### src/rtl/ddr4_train_pkg.sv
// rtl/ddr4_train_pkg.sv - shared types, default constants and helpers for the DQS lane delay trainer
// Purpose: trainer FSM state encoding, default parameter values and the window-width test.
// Ports: none (package).
package ddr4_train_pkg;

   typedef enum logic [3:0] {
      ST_IDLE,
      ST_LOAD,
      ST_SETTLE,
      ST_CLEAR,
      ST_SAMPLE,
      ST_EVAL,
      ST_STEP,
      ST_CENTER,
      ST_DONE,
      ST_ERR
   } train_state_t;

   localparam int DEF_TAP_W      = 8;
   localparam int DEF_MAX_TAP    = 127;
   localparam int DEF_SETTLE_CYC = 8;
   localparam int DEF_SAMPLE_CYC = 32;
   localparam int DEF_MIN_WIN    = 4;

   // Window width is last-first+1; evaluated at 32 bits so the +1 cannot wrap a TAP_W value.
   function automatic logic win_ok(input logic [31:0] first,
                                   input logic [31:0] last,
                                   input logic [31:0] min_win);
      return (last - first + 32'd1) >= min_win;
   endfunction

endpackage

### src/rtl/ddr4_train_wait_cnt.sv
// rtl/ddr4_train_wait_cnt.sv - loadable down-counter with zero flag for trainer wait phases
// Purpose: times the SETTLE and SAMPLE phases of the trainer (one shared instance).
// Ports: clk, rst (sync active-high), load/load_val (reload), dec (count down, saturates at 0), zero (count==0).
module ddr4_train_wait_cnt #(
   parameter int W = 6
) (
   input  logic         clk,
   input  logic         rst,
   input  logic         load,
   input  logic [W-1:0] load_val,
   input  logic         dec,
   output logic         zero
);

   logic [W-1:0] cnt;

   always_ff @(posedge clk) begin
      if (rst) begin
         cnt <= '0;
      end else if (load) begin
         cnt <= load_val;
      end else if (dec && (cnt != '0)) begin
         cnt <= cnt - 1'b1;
      end
   end

   assign zero = (cnt == '0);

endmodule

### src/rtl/ddr4_dqs_lane_delay_trainer.sv
// rtl/ddr4_dqs_lane_delay_trainer.sv - per-lane DDR4 DQS read-eye delay trainer
// Purpose: sweeps the IOD delay line from tap 0, samples eye-monitor EARLY/LATE flags at each tap,
//   accepts the first passing window of at least MIN_WIN taps and parks the delay line at its centre.
// Ports: fab_clk/sync_rst (clock, sync active-high reset); train_start/busy/done/err (sequencer handshake);
//   tap_first/tap_last/tap_center (result); delay_line_load/move/direction/out_of_range (IOD delay line);
//   eye_monitor_clear_flags/early/late (IOD eye monitor); eye_map (only with DDR4_TRAIN_EYE_MAP_EN).
// Option: define DDR4_TRAIN_EYE_MAP_EN to add the per-tap pass map output.
module ddr4_dqs_lane_delay_trainer
   import ddr4_train_pkg::*;
#(
   parameter int TAP_W      = DEF_TAP_W,
   parameter int MAX_TAP    = DEF_MAX_TAP,
   parameter int SETTLE_CYC = DEF_SETTLE_CYC,
   parameter int SAMPLE_CYC = DEF_SAMPLE_CYC,
   parameter int MIN_WIN    = DEF_MIN_WIN
) (
   input  logic             fab_clk,
   input  logic             sync_rst,
   input  logic             train_start,
   output logic             train_busy,
   output logic             train_done,
   output logic             train_err,
   output logic [TAP_W-1:0] tap_first,
   output logic [TAP_W-1:0] tap_last,
   output logic [TAP_W-1:0] tap_center,
   output logic             delay_line_load,
   output logic             delay_line_move,
   output logic             delay_line_direction,
   input  logic             delay_line_out_of_range,
   output logic             eye_monitor_clear_flags,
   input  logic             eye_monitor_early,
`ifdef DDR4_TRAIN_EYE_MAP_EN
   output logic [MAX_TAP:0] eye_map,
`endif
   input  logic             eye_monitor_late
);

   localparam int CNT_MAX = (SETTLE_CYC > SAMPLE_CYC) ? SETTLE_CYC : SAMPLE_CYC;
   localparam int CNT_W   = $clog2(CNT_MAX + 1);
   localparam logic [CNT_W-1:0] SETTLE_VAL = CNT_W'(SETTLE_CYC - 1);
   localparam logic [CNT_W-1:0] SAMPLE_VAL = CNT_W'(SAMPLE_CYC - 1);
   localparam logic [TAP_W-1:0] MAX_TAP_T  = TAP_W'(MAX_TAP);
   localparam logic [31:0]      MIN_WIN_U  = 32'(MIN_WIN);

   train_state_t     state, state_n;
   logic [TAP_W-1:0] tap;
   logic             in_win, fail, first_sample, phase, dir;
   logic             early_r, late_r;

   logic             cnt_load, cnt_dec, cnt_zero;
   logic [CNT_W-1:0] cnt_val;

   logic             pass, in_win_n, win_close, at_end;
   logic [TAP_W-1:0] first_n, last_n, target;
   logic [TAP_W:0]   center_sum;

   ddr4_train_wait_cnt #(.W(CNT_W)) u_wait (
      .clk      (fab_clk),
      .rst      (sync_rst),
      .load     (cnt_load),
      .load_val (cnt_val),
      .dec      (cnt_dec),
      .zero     (cnt_zero)
   );

   assign center_sum = {1'b0, tap_first} + {1'b0, tap_last};
   assign target     = center_sum[TAP_W:1];

   always_comb begin
      state_n                 = state;
      cnt_load                = 1'b0;
      cnt_val                 = SETTLE_VAL;
      cnt_dec                 = 1'b0;
      train_busy              = 1'b1;
      train_done              = 1'b0;
      train_err               = 1'b0;
      delay_line_load         = 1'b0;
      delay_line_move         = 1'b0;
      eye_monitor_clear_flags = 1'b0;

      // Tap evaluation; only consumed in ST_EVAL.
      pass      = !fail;
      first_n   = tap_first;
      last_n    = tap_last;
      in_win_n  = in_win;
      win_close = 1'b0;
      if (pass) begin
         if (!in_win) begin
            first_n  = tap;
            last_n   = tap;
            in_win_n = 1'b1;
         end else begin
            last_n = tap;
         end
      end else if (in_win) begin
         if (win_ok(32'(tap_first), 32'(tap_last), MIN_WIN_U)) win_close = 1'b1;
         else                                                  in_win_n  = 1'b0;
      end
      // A tap flagged out of range still counts as evaluated before the sweep terminates.
      at_end = (tap == MAX_TAP_T) || delay_line_out_of_range;

      case (state)
         ST_IDLE, ST_DONE, ST_ERR: begin
            train_busy = 1'b0;
            train_done = (state == ST_DONE);
            train_err  = (state == ST_ERR);
            if (train_start) state_n = ST_LOAD;
         end
         ST_LOAD: begin
            delay_line_load = 1'b1;
            cnt_load        = 1'b1;
            state_n         = ST_SETTLE;
         end
         ST_SETTLE: begin
            if (cnt_zero) state_n = ST_CLEAR;
            else          cnt_dec = 1'b1;
         end
         ST_CLEAR: begin
            eye_monitor_clear_flags = 1'b1;
            cnt_load                = 1'b1;
            cnt_val                 = SAMPLE_VAL;
            state_n                 = ST_SAMPLE;
         end
         ST_SAMPLE: begin
            if (cnt_zero) state_n = ST_EVAL;
            else          cnt_dec = 1'b1;
         end
         ST_EVAL: begin
            if (win_close)
               state_n = ST_CENTER;
            else if (at_end)
               state_n = (in_win_n && win_ok(32'(first_n), 32'(last_n), MIN_WIN_U)) ? ST_CENTER : ST_ERR;
            else
               state_n = ST_STEP;
         end
         ST_STEP: begin
            // phase 0 shows DIRECTION=1 alone, phase 1 issues the MOVE.
            if (phase) begin
               delay_line_move = 1'b1;
               cnt_load        = 1'b1;
               state_n         = ST_SETTLE;
            end
         end
         ST_CENTER: begin
            // phase 0 decides, phase 1 moves; this spaces MOVEs two cycles apart.
            if (phase)               delay_line_move = 1'b1;
            else if (tap == target)  state_n = ST_DONE;
         end
         default: state_n = ST_IDLE;
      endcase
   end

   assign delay_line_direction = dir;

   always_ff @(posedge fab_clk) begin
      if (sync_rst) begin
         state        <= ST_IDLE;
         tap          <= '0;
         tap_first    <= '0;
         tap_last     <= '0;
         tap_center   <= '0;
         in_win       <= 1'b0;
         fail         <= 1'b0;
         first_sample <= 1'b0;
         phase        <= 1'b0;
         dir          <= 1'b0;
         early_r      <= 1'b0;
         late_r       <= 1'b0;
`ifdef DDR4_TRAIN_EYE_MAP_EN
         eye_map      <= '0;
`endif
      end else begin
         state   <= state_n;
         early_r <= eye_monitor_early;
         late_r  <= eye_monitor_late;
         case (state)
            ST_LOAD: begin
               tap        <= '0;
               tap_first  <= '0;
               tap_last   <= '0;
               tap_center <= '0;
               in_win     <= 1'b0;
               phase      <= 1'b0;
               dir        <= 1'b0;
`ifdef DDR4_TRAIN_EYE_MAP_EN
               eye_map    <= '0;
`endif
            end
            ST_CLEAR: begin
               fail         <= 1'b0;
               first_sample <= 1'b1;
            end
            ST_SAMPLE: begin
               // early_r/late_r in the first SAMPLE cycle still reflect the pre-clear flags.
               first_sample <= 1'b0;
               if (!first_sample) fail <= fail | early_r | late_r;
            end
            ST_EVAL: begin
               tap_first <= first_n;
               tap_last  <= last_n;
               in_win    <= in_win_n;
               phase     <= 1'b0;
               if (state_n == ST_STEP)        dir <= 1'b1;
               else if (state_n == ST_CENTER) dir <= 1'b0;
`ifdef DDR4_TRAIN_EYE_MAP_EN
               for (int t = 0; t <= MAX_TAP; t++)
                  if (tap == TAP_W'(t)) eye_map[t] <= pass;
`endif
            end
            ST_STEP: begin
               phase <= !phase;
               if (phase) tap <= tap + 1'b1;
            end
            ST_CENTER: begin
               if (state_n == ST_DONE) begin
                  tap_center <= tap;
               end else begin
                  phase <= !phase;
                  if (phase) tap <= tap - 1'b1;
               end
            end
            default: ;
         endcase
      end
   end

endmodule

### config.mk
export PLATFORM = asap7
export DESIGN_NAME = ddr4_dqs_lane_delay_trainer
export DESIGN_NICKNAME = d
export VERILOG_FILES = /design/src/rtl/ddr4_train_pkg.sv /design/src/rtl/ddr4_train_wait_cnt.sv /design/src/rtl/ddr4_dqs_lane_delay_trainer.sv
export SDC_FILE = /design/constraint.sdc
export NUM_CORES = 1
export LEC_CHECK = 0
export ABC_CLOCK_PERIOD_IN_PS = 1130
export BUFFER_PORTS_ARGS = -buffer_cell BUFx2_ASAP7_75t_R
export CAP_MARGIN = 20
export CORE_AREA = 2 2 13.7 10.4
export CORNER = BC
export DETAILED_ROUTE_END_ITERATION = 16
export DIE_AREA = 0 0 15.7 12.4
export GPL_ROUTABILITY_DRIVEN = 1
export PLACE_DENSITY = 0.86
export SYNTH_ARGS = -nofsm -noshare
export SYNTH_HDL_FRONTEND = slang
export SYNTH_SLANG_ARGS = --single-unit
### constraint.sdc
# times in ps, capacitances in fF
create_clock -name fab_clk -period 1130 [get_ports fab_clk]
set_input_delay 226 -clock fab_clk [delete_from_list [all_inputs] [get_ports fab_clk]]
set_output_delay 226 -clock fab_clk [all_outputs]
set_load 1 [all_outputs]
# ---- Word level (Yosys, flattened, before mapping)
# Cells that the tools add are included.
dict set report totals {
  out_inout_bits 31
  elab_cells 115
  inputBits 6
  ff_bits 49
}
dict set report op_classes {
  order_cmp 2
  n_bitwise 2
  addsub 8
  n_reduce_logical 23
  eq_ne 20
  mux 47
}
# operator count
set op_table {}
lappend op_table {{greater-or-equal comparator 32 x 3 -> 1 bit, second input constant} 2}
lappend op_table {{2-to-1 mux 8 bit} 7}
lappend op_table {{one-hot mux 8 bit (2 select lines)} 3}
lappend op_table {{2-to-1 mux 4 bit} 9}
lappend op_table {{one-hot mux 4 bit (8 select lines)} 1}
lappend op_table {{== test 4 x 3 -> 1 bit, second input constant} 6}
lappend op_table {{one-hot mux 8 bit (3 select lines)} 1}
lappend op_table {{adder 9 x 2 -> 10 bit, second input constant} 2}
lappend op_table {{subtractor 8 x 8 -> 9 bit} 2}
lappend op_table {{2-to-1 mux 1 bit} 17}
lappend op_table {{== test 4 bit, second input constant} 3}
lappend op_table {{2-to-1 mux 6 bit} 2}
lappend op_table {{inequality test 2 bit, second input constant} 5}
lappend op_table {{one-hot mux 1 bit (2 select lines)} 5}
lappend op_table {{adder 8 x 8 -> 9 bit} 1}
lappend op_table {{adder 8 x 1 -> 8 bit, second input constant} 1}
lappend op_table {{== test 4 x 2 -> 1 bit, second input constant} 2}
lappend op_table {{== test 8 x 7 -> 1 bit, second input constant} 1}
lappend op_table {{== test 8 bit} 1}
lappend op_table {{AND reduction 2 bit} 4}
lappend op_table {{nonzero test 2 bit} 4}
lappend op_table {{OR reduction 2 bit} 4}
lappend op_table {{subtractor 8 x 1 -> 8 bit, second input constant} 1}
lappend op_table {{logical NOT 6 bit} 1}
lappend op_table {{other kinds (14)} 17}

# ---- Logic depth before layout (Yosys ltp)
# Gate-level depths: netlist of run 1.
dict set report depth {
  depth_word 15
  depth_mapped 19
}

# ---- Hierarchy
# A second synthesis of run 1 with hierarchy kept.
dict set report hier_totals {
  cells_unflattened 556
  area_unflattened_um2 67.185
}
# mod instances area_per_inst_um2 cells_each seq_area_each_um2
set by_module_without_submodules {}
lappend by_module_without_submodules {ddr4_dqs_lane_delay_trainer 1 61.221 512 12.539}
lappend by_module_without_submodules {ddr4_train_wait_cnt 1 5.963 44 1.750}

# ---- Worst setup path before layout of run 1
# Ideal clock, no wire load.
dict set report synth_timing {
  path_kind {register to register}
  from {register tap_first[0]}
  to {register state[1]}
  slack_ps 730.7
  setup_ps 9.2
  arrival_ps 390.0
  required_ps 1120.8
  period_less_slack_ps 399.3
  path_stages_with_launch 20
  cell_sequence {DFFHQNx1 BUFx2 INVx2 AND2x2 FAx1 INVx1 MAJx2 AO221x1 NAND2x1 FAx1 INVx1 FAx1 INVx1 OR3x1 OR5x1 OAI21x1 NOR2x1 OR3x1 OA211x2 AO221x1}
}
dict set report synth_between {
  elab_chain_len 11
}
# item line
set synth_rtl {}
lappend synth_rtl {{start: declaration} ddr4_dqs_lane_delay_trainer.sv:23} ;# output logic [TAP_W-1:0] tap_first,
lappend synth_rtl {{start signal: assignment} ddr4_dqs_lane_delay_trainer.sv:199} ;# tap_first <= first_n;
lappend synth_rtl {{subtractor 8 x 8 -> 9 bit} ddr4_train_pkg.sv:29} ;# return (last - first + 32'd1) >= min_win;
lappend synth_rtl {{adder 9 x 2 -> 10 bit} ddr4_train_pkg.sv:29}
lappend synth_rtl {{greater-or-equal comparator 32 x 3 -> 1 bit} ddr4_train_pkg.sv:29}
lappend synth_rtl {{2-to-1 mux 1 bit} ddr4_dqs_lane_delay_trainer.sv:96} ;# if (win_ok(32'(tap_first), 32'(tap_last), MIN_WIN_U)) win_close = 1'b1;
lappend synth_rtl {{2-to-1 mux 1 bit} ddr4_dqs_lane_delay_trainer.sv:95} ;# end else if (in_win) begin
lappend synth_rtl {{2-to-1 mux 1 bit} ddr4_dqs_lane_delay_trainer.sv:87} ;# if (pass) begin
lappend synth_rtl {{logical AND 1 bit} ddr4_dqs_lane_delay_trainer.sv:132} ;# state_n = (in_win_n && win_ok(32'(first_n), 32'(last_n), MIN_WIN_U)) ? ST_CENTER : ST_ERR;
lappend synth_rtl {{2-to-1 mux 4 bit} ddr4_dqs_lane_delay_trainer.sv:132}
lappend synth_rtl {{2-to-1 mux 4 bit} ddr4_dqs_lane_delay_trainer.sv:131} ;# else if (at_end)
lappend synth_rtl {{2-to-1 mux 4 bit} ddr4_dqs_lane_delay_trainer.sv:129} ;# if (win_close)
lappend synth_rtl {{one-hot mux 4 bit (8 select lines) *} ddr4_dqs_lane_delay_trainer.sv:102} ;# case (state)
lappend synth_rtl {{end signal: assignment} ddr4_dqs_lane_delay_trainer.sv:173} ;# state <= state_n;
lappend synth_rtl {{end: declaration} ddr4_dqs_lane_delay_trainer.sv:45} ;# train_state_t state, state_n;
# Mark *: on every way between the ends. The rest lies on a longest branch, timed or not.
# A chain may end at the register's enable or synchronous reset.

# ---- Final worst setup path of run 1
dict set report layout_timing {
  from {register state[2]}
  to {output port delay_line_move}
}
dict set report layout_between {
  elab_chain_len 3
}
# item line
set layout_rtl {}
lappend layout_rtl {{== test 4 x 3 -> 1 bit} ddr4_dqs_lane_delay_trainer.sv:102}
lappend layout_rtl {{OR reduction 2 bit (no source line) *} n/a}
lappend layout_rtl {{2-to-1 mux 1 bit *} n/a}
lappend layout_rtl {{end: declaration} ddr4_dqs_lane_delay_trainer.sv:27} ;# output logic delay_line_move,
# Marked as above.

==> results of run 1 <==
## path summary, 6_finish.rpt
| kind | from | endpoint | slack (ps) | depth (start not counted) |
|---|---|---|---|---|
| hold reg to reg | first_sample | first_sample | 41 | 1 |
| hold / removal | first_sample | first_sample | 41 | 1 |
| setup / recovery | state[2] | delay_line_move | 666 | 4 |
| setup reg to reg | fail | state[1] | 695 | 10 |
## kinds of logic (layout without fill, tap and decap cells)
logic type | after synthesis | count (layout) | share of synthesized area
simple gates | 177 | 177 | 0.2645
compound gates | 122 | 122 | 0.2324
buf+inv | 99 | 103 | 0.09860
flops | 49 | 49 | 0.2363
xor+xnor | 41 | 41 | 0.1095
fa+ha+maj | 21 | 21 | 0.05882
## cell type report
class / count / area, um^2 / area share
clock inverter: 2 / 0.1750 / 0.002806
inverter: 59 / 2.697 / 0.04326
multi-input combinational: 361 / 40.23 / 0.6452
clock buffer: 6 / 0.5832 / 0.009355
timing repair buffer: 36 / 2.624 / 0.04210
tap: 60 / 1.750 / 0.02806
sequential: 49 / 14.29 / 0.2292
## per-layer routing
layer,vias up,global-route usage,wire (um)
M1,1703,-,-
M2,2495,0.1932,487
M5,2,0.01091,21
M4,32,0.02040,159
M6,0,0,1
M7,-,0,0
M3,364,0.1446,572
## per-stage QoR
stage | setup WS [ps] | total power, mW
global route | 658.5 | 0.2032
global placement | 700.9 | 0.1625
CTS | 667.0 | 0.1971
finish | 665.7 | 0.1977
detailed placement | 693.1 | 0.1636
floorplan | 730.7 | 0.1583
## flip-flops by register name, indices dropped and copies added, names as in the netlist
| name | count |
|---|---|
| fail | 1 |
| tap_last | 8 |
| late_r | 1 |
| u_wait.cnt | 6 |
| delay_line_direction | 1 |
| in_win | 1 |
| phase | 1 |
| tap | 8 |
| early_r | 1 |
| tap_center | 8 |
| first_sample | 1 |
| tap_first | 8 |
| state | 4 |
## power by group through the flow
stage / combinational (mW) / sequential (mW) / clock, mW
after global routing: 0.0825 / 0.0828 / 0.0379
after floorplan: 0.0778 / 0.0805 / 0
after global placement: 0.0778 / 0.0847 / 0
final: 0.0798 / 0.0823 / 0.0356
after detailed placement: 0.0788 / 0.0848 / 0
after CTS: 0.0790 / 0.0821 / 0.0360
## placed cells by master (no fill, tap or decap), drive strengths merged
| cell | instances |
|---|---|
| INV | 61 |
| DFFHQN | 49 |
| BUF | 42 |
| OR3 | 37 |
| AND2 | 32 |
| OA21 | 32 |
| AO21 | 31 |
| NAND2 | 30 |
| XNOR2 | 28 |
| NOR2 | 26 |
| AND3 | 22 |
| XOR2 | 13 |
| AND4 | 11 |
| FA | 11 |
| MAJ | 10 |
| OAI21 | 10 |
| OAI22 | 10 |
| AOI21 | 9 |
| OR2 | 6 |
| AO22 | 6 |
| AO221 | 6 |
| OA211 | 6 |
| OR4 | 6 |
| AO32 | 5 |
| AO31 | 4 |
| OR5 | 4 |
| AND5 | 3 |
| AOI22 | 1 |
| AOI211 | 1 |
| OA22 | 1 |
## cell usage after synthesis, types with 3 or more instances
cell type and n:
AO21x1 28, FAx1 11, MAJx2 10, BUFx6f 3
OR4x1 6, AND4x1 11, NAND2x1 29, XNOR2x2 26
AO22x1 6, NOR2x1 26, AND3x1 22, OA21x2 32
OR2x2 6, AND2x2 32, BUFx2 28, AO31x2 4
AO221x1 6, AO32x1 4, AND5x1 3, XOR2x2 12
INVx2 8, BUFx3 9, AOI21x1 9, OR3x1 37
INVx1 51, OR5x1 4, AO21x2 3, DFFHQNx1 49
OAI21x1 10, OAI22x1 10, OA211x2 6
## worst max-delay path: cells and delay by family (launching register included)
| family | cells | cell delay [ps] |
|---|---|---|
| flops | 1 | 75 |
| simple gates | 2 | 64 |
| buf+inv | 2 | 53 |
==> out/results.tsv, run 1 <==
metric	value	unit
sw_frac_of_total	0.3663	
setup_viol	0	
cts_tree	built	
die_area	194.7	um^2
rows	30	
rsz0062_at_grt	no	
async_reset_ff_frac	0	
finalMaxSlewViolations	0	
drc_errors	0	
period_needed	464.3	ps
drtAntennaViolNets	0	
drive_gt1_frac	0.3626	
wl_per_cell	2.169	um
antenna_cells	0	
max_freq	2154	MHz
synth_flop_cell	DFFHQNx1	
coreArea	94.04	um^2
grt_max_degree	33	
irDropWorstVdd	1.002	mV
fp.dieW	15.70	um
finalSetupTns	0	ps
fillerInstances	485	
dr.pass1.iters	4	
cts_root_buf	BUFx4	
grt_pass1_wl	1969	um
p_clk_frac	0.180	
final_util	0.6629	
drt_wl_total	1243	um
track_usage	0.07635	
seq_power_share	0.416	
status	completed	
p_int	0.1253	mW
synth_top_area_cell	DFFHQNx1	
ys_types	38	
start_kind	flop	
grt_overflow	0	
synthTopCellsByArea	DFFHQNx1 24%, XNOR2x2 6.9%, OA21x2 5.4%	
slew_headroom	0.4254	
yosys.area.top_type_share	0.2363	
dpl_cell_area	61.59	um^2
dp_hpwl	948.6	um
avgViaCountPerCell	8.021	
cp.arrival	238	ps
cts_setup_buffers	0	
tightest_slew	183.9	ps
netSwitchingPower	0.07244	mW
synth_fp_nets	526	
io_pins	37	
instances_no_fill	573	
yosys_warnings	1	
num_vias	4596	
cts_hold_buf	0	
clk_latency	46	ps
clockBufferDepth	2	
finish.instance_area	62.34	um^2
grt_pass1_vias	3984	
clock_skew	4.350	ps
hold_ws	40.73	ps
ctsResizeCount	0	
synth-seq-cells	49	
port_buffers	36	
fin_nets	529	
required	904	ps
end_kind	primary output	
slowest_delay	75	ps
slowest_stage	DFFHQNx1	
initial_core_util	0.6431	
combPwrFrac	0.404	
place_inst	565	
cts_num_sinks	49	
synth_seq_area_share	0.2363	
syn_area_per_cell	0.1188	um^2
numCtsBuffers	5	
first_iter_violations	133	
path_clk_slew	22	ps
worstPathMaxFanout	15	
gp_congestion	0.6259	
hold_path.class	flop to flop	
syn_to_final_growth	3.086	%
min_period_over_period	0.4109	
drv_cap	0	
path_cells	OR3x1 > OR2x2 > INVx1 > BUFx2	
syn_area	60.48	um^2
final_hold_viol_count	0	
p_per_area	3172	mW/mm^2
synthCells	509	
path_class	flop to primary output	
p_leak	44.24	nW
die_y	12.40	um
cts_max_level	2	
(Power assumes the default switching activity.)
==> run 2, diff against run 1 <==
- ABC_CLOCK_PERIOD_IN_PS: 1130 -> 407
- CORE_AREA: 2 2 13.7 10.4 -> 2 2 14.7 11.1
- DIE_AREA: 0 0 15.7 12.4 -> 0 0 16.7 13.1
- PLACE_DENSITY: 0.86 -> 0.78
- clock period: 1130 -> 407 ps (I/O delays scaled with it)
==> out/results.tsv, run 2 (same netlist as run 1, synthesis figures left out) <==
metric	value	unit	change
status	completed		
final_hold_viol_count	0		unchanged
rows	33		+10%
max_freq	2526	MHz	
drt_wl_total	1335	um	+7.4%
combPwrFrac	0.389		-0.015
final_cell_mix	51 x INVx1, 49 x DFFHQNx1, 36 x OR3x1, 36 x BUFx2, 32 x OA21x2		
cts_tree	built		
coreArea	112.6	um^2	+20%
slew_headroom	0.6000		+0.1746
fp.dieW	16.70	um	+6.4%
finalPower	0.5870	mW	+200%
cp.arrival	442	ps	+203 ps
ff2ff_path_depth	16		+6
clockBufferDepth	2		unchanged
irDropWorstVdd	3.128	mV	+210%
start_kind	flop		
dpl_cell_area	63.51	um^2	+3.1%
sw_frac_of_total	0.3490		-0.01734
wl_per_cell	2.218	um	+2.2%
path_clk_slew	23	ps	about the same
avgViaCountPerCell	7.772		-3.1%
drive_gt1_frac	0.3918		+0.02922
grt_overflow	0		unchanged
p_clk_frac	0.230		+0.050
track_usage	0.07205		-0.004293
num_vias	4679		+1.8%
m3WireLength	588	um	+2.8%
reg2reg_slack	11	ps	-684 ps
die_area	218.8	um^2	+12%
required	453	ps	-451 ps
rsz0062_at_grt	no		
end_kind	flop		
hold_path.class	flop to flop		
path_class	flop to flop		
p_per_area	9033	mW/mm^2	+180%
io_pins	37		unchanged
drc_errors	0		unchanged
critPathCapture	phase		
startpoint	tap_first[0]		
cts_root_buf	BUFx4		
dr.pass1.iters	4		unchanged
syn_to_final_growth	7.449	%	
setup_viol	0		unchanged
cts_num_sinks	49		unchanged
gp_congestion	0.6003		-4.1%
drt-m2-wl	553	um	+14%
min_period_over_period	0.9727		
initial_core_util	0.5372		-0.1059
drv_cap	0		unchanged
finalMaxSlewViolations	0		unchanged
port_buffers	36		unchanged
numCtsBuffers	5		unchanged
worstPathMaxFanout	9		-6
first_iter_violations	134		+0.75%
period_needed	395.9	ps	
fillerInstances	576		+19%
tightest_slew	128.0	ps	-55.87 ps
fin_nets	552		+4.3%
cts_hold_buf	0		unchanged
die_y	13.10	um	+5.6%
dp_hpwl	1006	um	+6.0%
clock_skew	4.381	ps	+0.03108 ps
seq_power_share	0.382		-0.034
p_int	0.3821	mW	+210%
antenna_cells	0		unchanged
grt_pass1_vias	4135		+3.8%
timing.rr.start	tap_first[0]		
finish.instance_area	64.98	um^2	+4.2%
grt_max_degree	29		-12%
routed-wl-m4	176	um	+11%
p_leak	47.97	nW	+8.4%
grt_pass1_wl	2052	um	+4.2%
finalSetupTns	0	ps	unchanged
drtAntennaViolNets	0		unchanged
final_common_cell	INVx1		
netSwitchingPower	0.2049	mW	+180%
clk_latency	46	ps	about the same
timing.rr.end	phase		
cts_max_level	2		unchanged
run 2: cell types whose count changed in the layout (fill, tap and decap cells not counted), sizes merged:
| cell | change |
|---|---|
| BUF | +24 |
| INV | -1 |
run 2: layout make-up:
class / count / area, um^2 / area share
clock buffer: 7 / 1.064 / 0.01638
clock inverter: 1 / 0.07290 / 0.001122
inverter: 59 / 2.697 / 0.04151
multi-input combinational: 361 / 40.30 / 0.6201
sequential: 49 / 14.29 / 0.2199
tap: 66 / 1.925 / 0.02962
timing repair buffer: 59 / 4.636 / 0.07135
run 2: critical path: stages (launching register included):
cell and delay, ps:
DFFHQNx1 43, BUFx3 18, NOR2x1 10, FAx1 21
MAJx2 26, MAJx2 24, MAJx2 22, OAI21x1 15
FAx1 18, XOR2x2 31, XNOR2x2 21, AND5x1 29
AND4x1 26, INVx1 11, OR3x2 36, AND5x1 25
OA21x2 16
run 2: worst min path at each step:
stage,startpoint,end,slack (ps),depth (start not counted)
after global placement,first_sample,first_sample,40,1
after floorplan,first_sample,first_sample,38,1
after CTS,first_sample,first_sample,41,1
after global routing,first_sample,first_sample,41,1
after detailed placement,first_sample,first_sample,40,1
final,first_sample,first_sample,40,1
run 2: timing repair:
action	4_1_cts	5_1_grt
endpoints found under the setup margin	0	5
gates resized for setup	0	2
setup buffers	0	3
run 2: power groups by stage:
stage / registers, mW / logic [mW] / clock network, mW
after global routing: 0.225 / 0.236 / 0.141
after CTS: 0.224 / 0.227 / 0.136
after global placement: 0.231 / 0.224 / 0
after detailed placement: 0.232 / 0.226 / 0
final: 0.224 / 0.228 / 0.135
after floorplan: 0.223 / 0.216 / 0
run 2: per-layer routing:
metal | GRT usage | up-vias | share of wire
M7 | 0 | - | 0
M3 | 0.1323 | 346 | 0.44
M5 | 0.009557 | 0 | 0.012
M1 | - | 1749 | -
M4 | 0.02341 | 25 | 0.13
M2 | 0.1840 | 2559 | 0.41
M6 | 0 | 0 | 0
run 2: per-stage QoR:
step | utilization | hold WS, ps | worst slack (ps) | cells
2_1_floorplan | - | 38.39 | 7.749 | 509
3_3_place_gp | 0.5641 | 39.53 | 10.03 | 591
3_5_place_dp | 0.5641 | 39.72 | 3.037 | 591
4_1_cts | 0.5742 | 40.69 | 6.110 | 599
5_1_grt | 0.5772 | 41.12 | 0.4915 | 602
6_report | 0.5772 | 40.42 | 11.10 | 602
==> run 3, diff against run 2 <==
- CORE_AREA: 2 2 14.7 11.1 -> 2 2 11.5 14.1
- DIE_AREA: 0 0 16.7 13.1 -> 0 0 13.5 16.1
==> out/results.tsv, run 3 (same netlist as run 1, synthesis figures left out) <==
metric	value	unit	change
status	completed		
drc_errors	0		unchanged
min_period_over_period	0.9830		+0.01025
clock_skew	3.987	ps	-0.3944 ps
tightest_slew	127.6	ps	-0.3532 ps
cts_root_buf	BUFx4		
slew_headroom	0.6011		+0.001103
fillerInstances	626		+8.7%
sw_frac_of_total	0.3440		-0.005008
dr.pass1.iters	4		unchanged
final_util	0.5857		+0.008502
finalSetupTns	0	ps	unchanged
grt_pass1_wl	2111	um	+2.9%
instances_no_fill	621		+3.2%
required	451	ps	-2 ps
max_freq	2500	MHz	-1.0%
rows	44		+33%
syn_to_final_growth	8.100	%	
worstPathMaxFanout	9		unchanged
drv_cap	0		unchanged
clk_latency	46	ps	about the same
track_usage	0.07297		+0.0009123
drt_wl_total	1316	um	-1.4%
antenna_cells	0		unchanged
irDropWorstVdd	3.118	mV	-0.32%
p_int	0.3842	mW	+0.56%
finish.instance_area	65.38	um^2	+0.61%
dpl_cell_area	64.12	um^2	+0.96%
finalMaxSlewViolations	0		unchanged
drt-m2-wl	449	um	-19%
cp.arrival	444	ps	+2 ps
first_iter_violations	125		-6.7%
end_kind	flop		
start_kind	flop		
drtAntennaViolNets	0		unchanged
io_pins	37		unchanged
dp_hpwl	1020	um	+1.4%
m3WireLength	726	um	+23%
final_cell_mix	51 x INVx1, 49 x DFFHQNx1, 38 x BUFx2		
avgViaCountPerCell	7.377		-5.1%
grt_max_degree	22		-24%
routed-wl-m4	112	um	-36%
combPwrFrac	0.407		+0.018
die_area	217.4	um^2	-0.65%
finalPower	0.5858	mW	-0.21%
port_buffers	36		unchanged
setup_viol	0		unchanged
period_needed	400.1	ps	+4.173 ps
path_clk_slew	23	ps	about the same
rsz0062_at_grt	no		
p_per_area	8960	mW/mm^2	-0.81%
cts_tree	built		
place_inst	612		+3.6%
fin_nets	549		-0.54%
grt_pass1_vias	4389		+6.1%
fp.dieW	13.50	um	-19%
coreArea	111.6	um^2	-0.86%
die_y	16.10	um	+23%
seq_power_share	0.371		-0.011
num_vias	4581		-2.1%
final_hold_viol_count	0		unchanged
grt_overflow	0		unchanged
wl_per_cell	2.119	um	-4.4%
cts_num_sinks	49		unchanged
path_class	flop to flop		
gp_congestion	0.6045		+0.70%
netSwitchingPower	0.2015	mW	-1.6%
p_clk_frac	0.223		-0.007
initial_core_util	0.5418		+0.004634
p_leak	47.76	nW	-0.43%
clockBufferDepth	2		unchanged
numCtsBuffers	5		unchanged
final_common_cell	INVx1		
drive_gt1_frac	0.3884		-0.003423
cts_max_level	2		unchanged
cts_hold_buf	0		unchanged
hold_path.class	flop to flop		
==> run 3: cell types whose count changed in the layout (fill, tap and decap cells not counted) <==
cell / change
BUFx2: +2
BUFx3: -4
BUFx4f: -1
BUFx6f: +1
INVx3: -1
==> run 3: timing repair <==
action / in CTS / in global routing
setup endpoints to repair: 0 / 12
setup buffers: 0 / 1
resized for setup: 0 / 2
endpoints found under the hold margin: 0 / 0
==> run 3: area by class of cell <==
cell class	count	area, um^2	area share
sequential	49	14.29	0.2186
timing repair buffer	56	4.432	0.06780
clock buffer	8	1.094	0.01673
multi-input combinational	361	40.30	0.6164
tap	88	2.566	0.03925
inverter	59	2.697	0.04126
==> run 3: worst paths after layout <==
| kind | to | startpoint | cells past startpoint | slack [ps] |
|---|---|---|---|---|
| worst max register to register | phase | tap_first[0] | 16 | 7 |
| worst max-delay path | phase | tap_first[0] | 16 | 7 |
| worst min-delay path | first_sample | first_sample | 1 | 42 |
| worst min register to register | first_sample | first_sample | 1 | 42 |
==> run 3: per-stage QoR <==
step	hold slack (ps)	setup WS (ps)
2_1_floorplan	38.39	7.749
3_3_place_gp	39.54	9.292
3_5_place_dp	40.33	2.949
4_1_cts	41.20	2.501
5_1_grt	44.13	0.07511
6_report	41.51	6.924
==> run 3: power by group through the flow <==
stage,clock [mW],sequential (mW),combinational [mW]
6_report,0.131,0.217,0.238
3_5_place_dp,0,0.224,0.236
4_1_cts,0.131,0.217,0.237
2_1_floorplan,0,0.223,0.216
5_1_grt,0.136,0.218,0.247
3_3_place_gp,0,0.224,0.234
==> run 3: per-layer routing <==
metal,vias to the layer above,part of all wire,global-route usage
M1,1742,-,-
M2,2501,0.34,0.1496
M3,292,0.55,0.1679
M4,46,0.085,0.01487
M5,0,0.021,0.01516
M6,0,0,0
M7,-,0,0
==> run 3: critical path, stage by stage (launching register included) <==
cell and delay, ps:
DFFHQNx1 46, BUFx6f 18, NOR2x1 10, FAx1 20, MAJx2 25, MAJx2 24, MAJx2 22, OAI21x1 14
FAx1 18, XOR2x2 31, XNOR2x2 21, AND5x1 29, AND4x1 27, INVx1 11, OR3x2 35, AND5x1 25
OA21x2 16
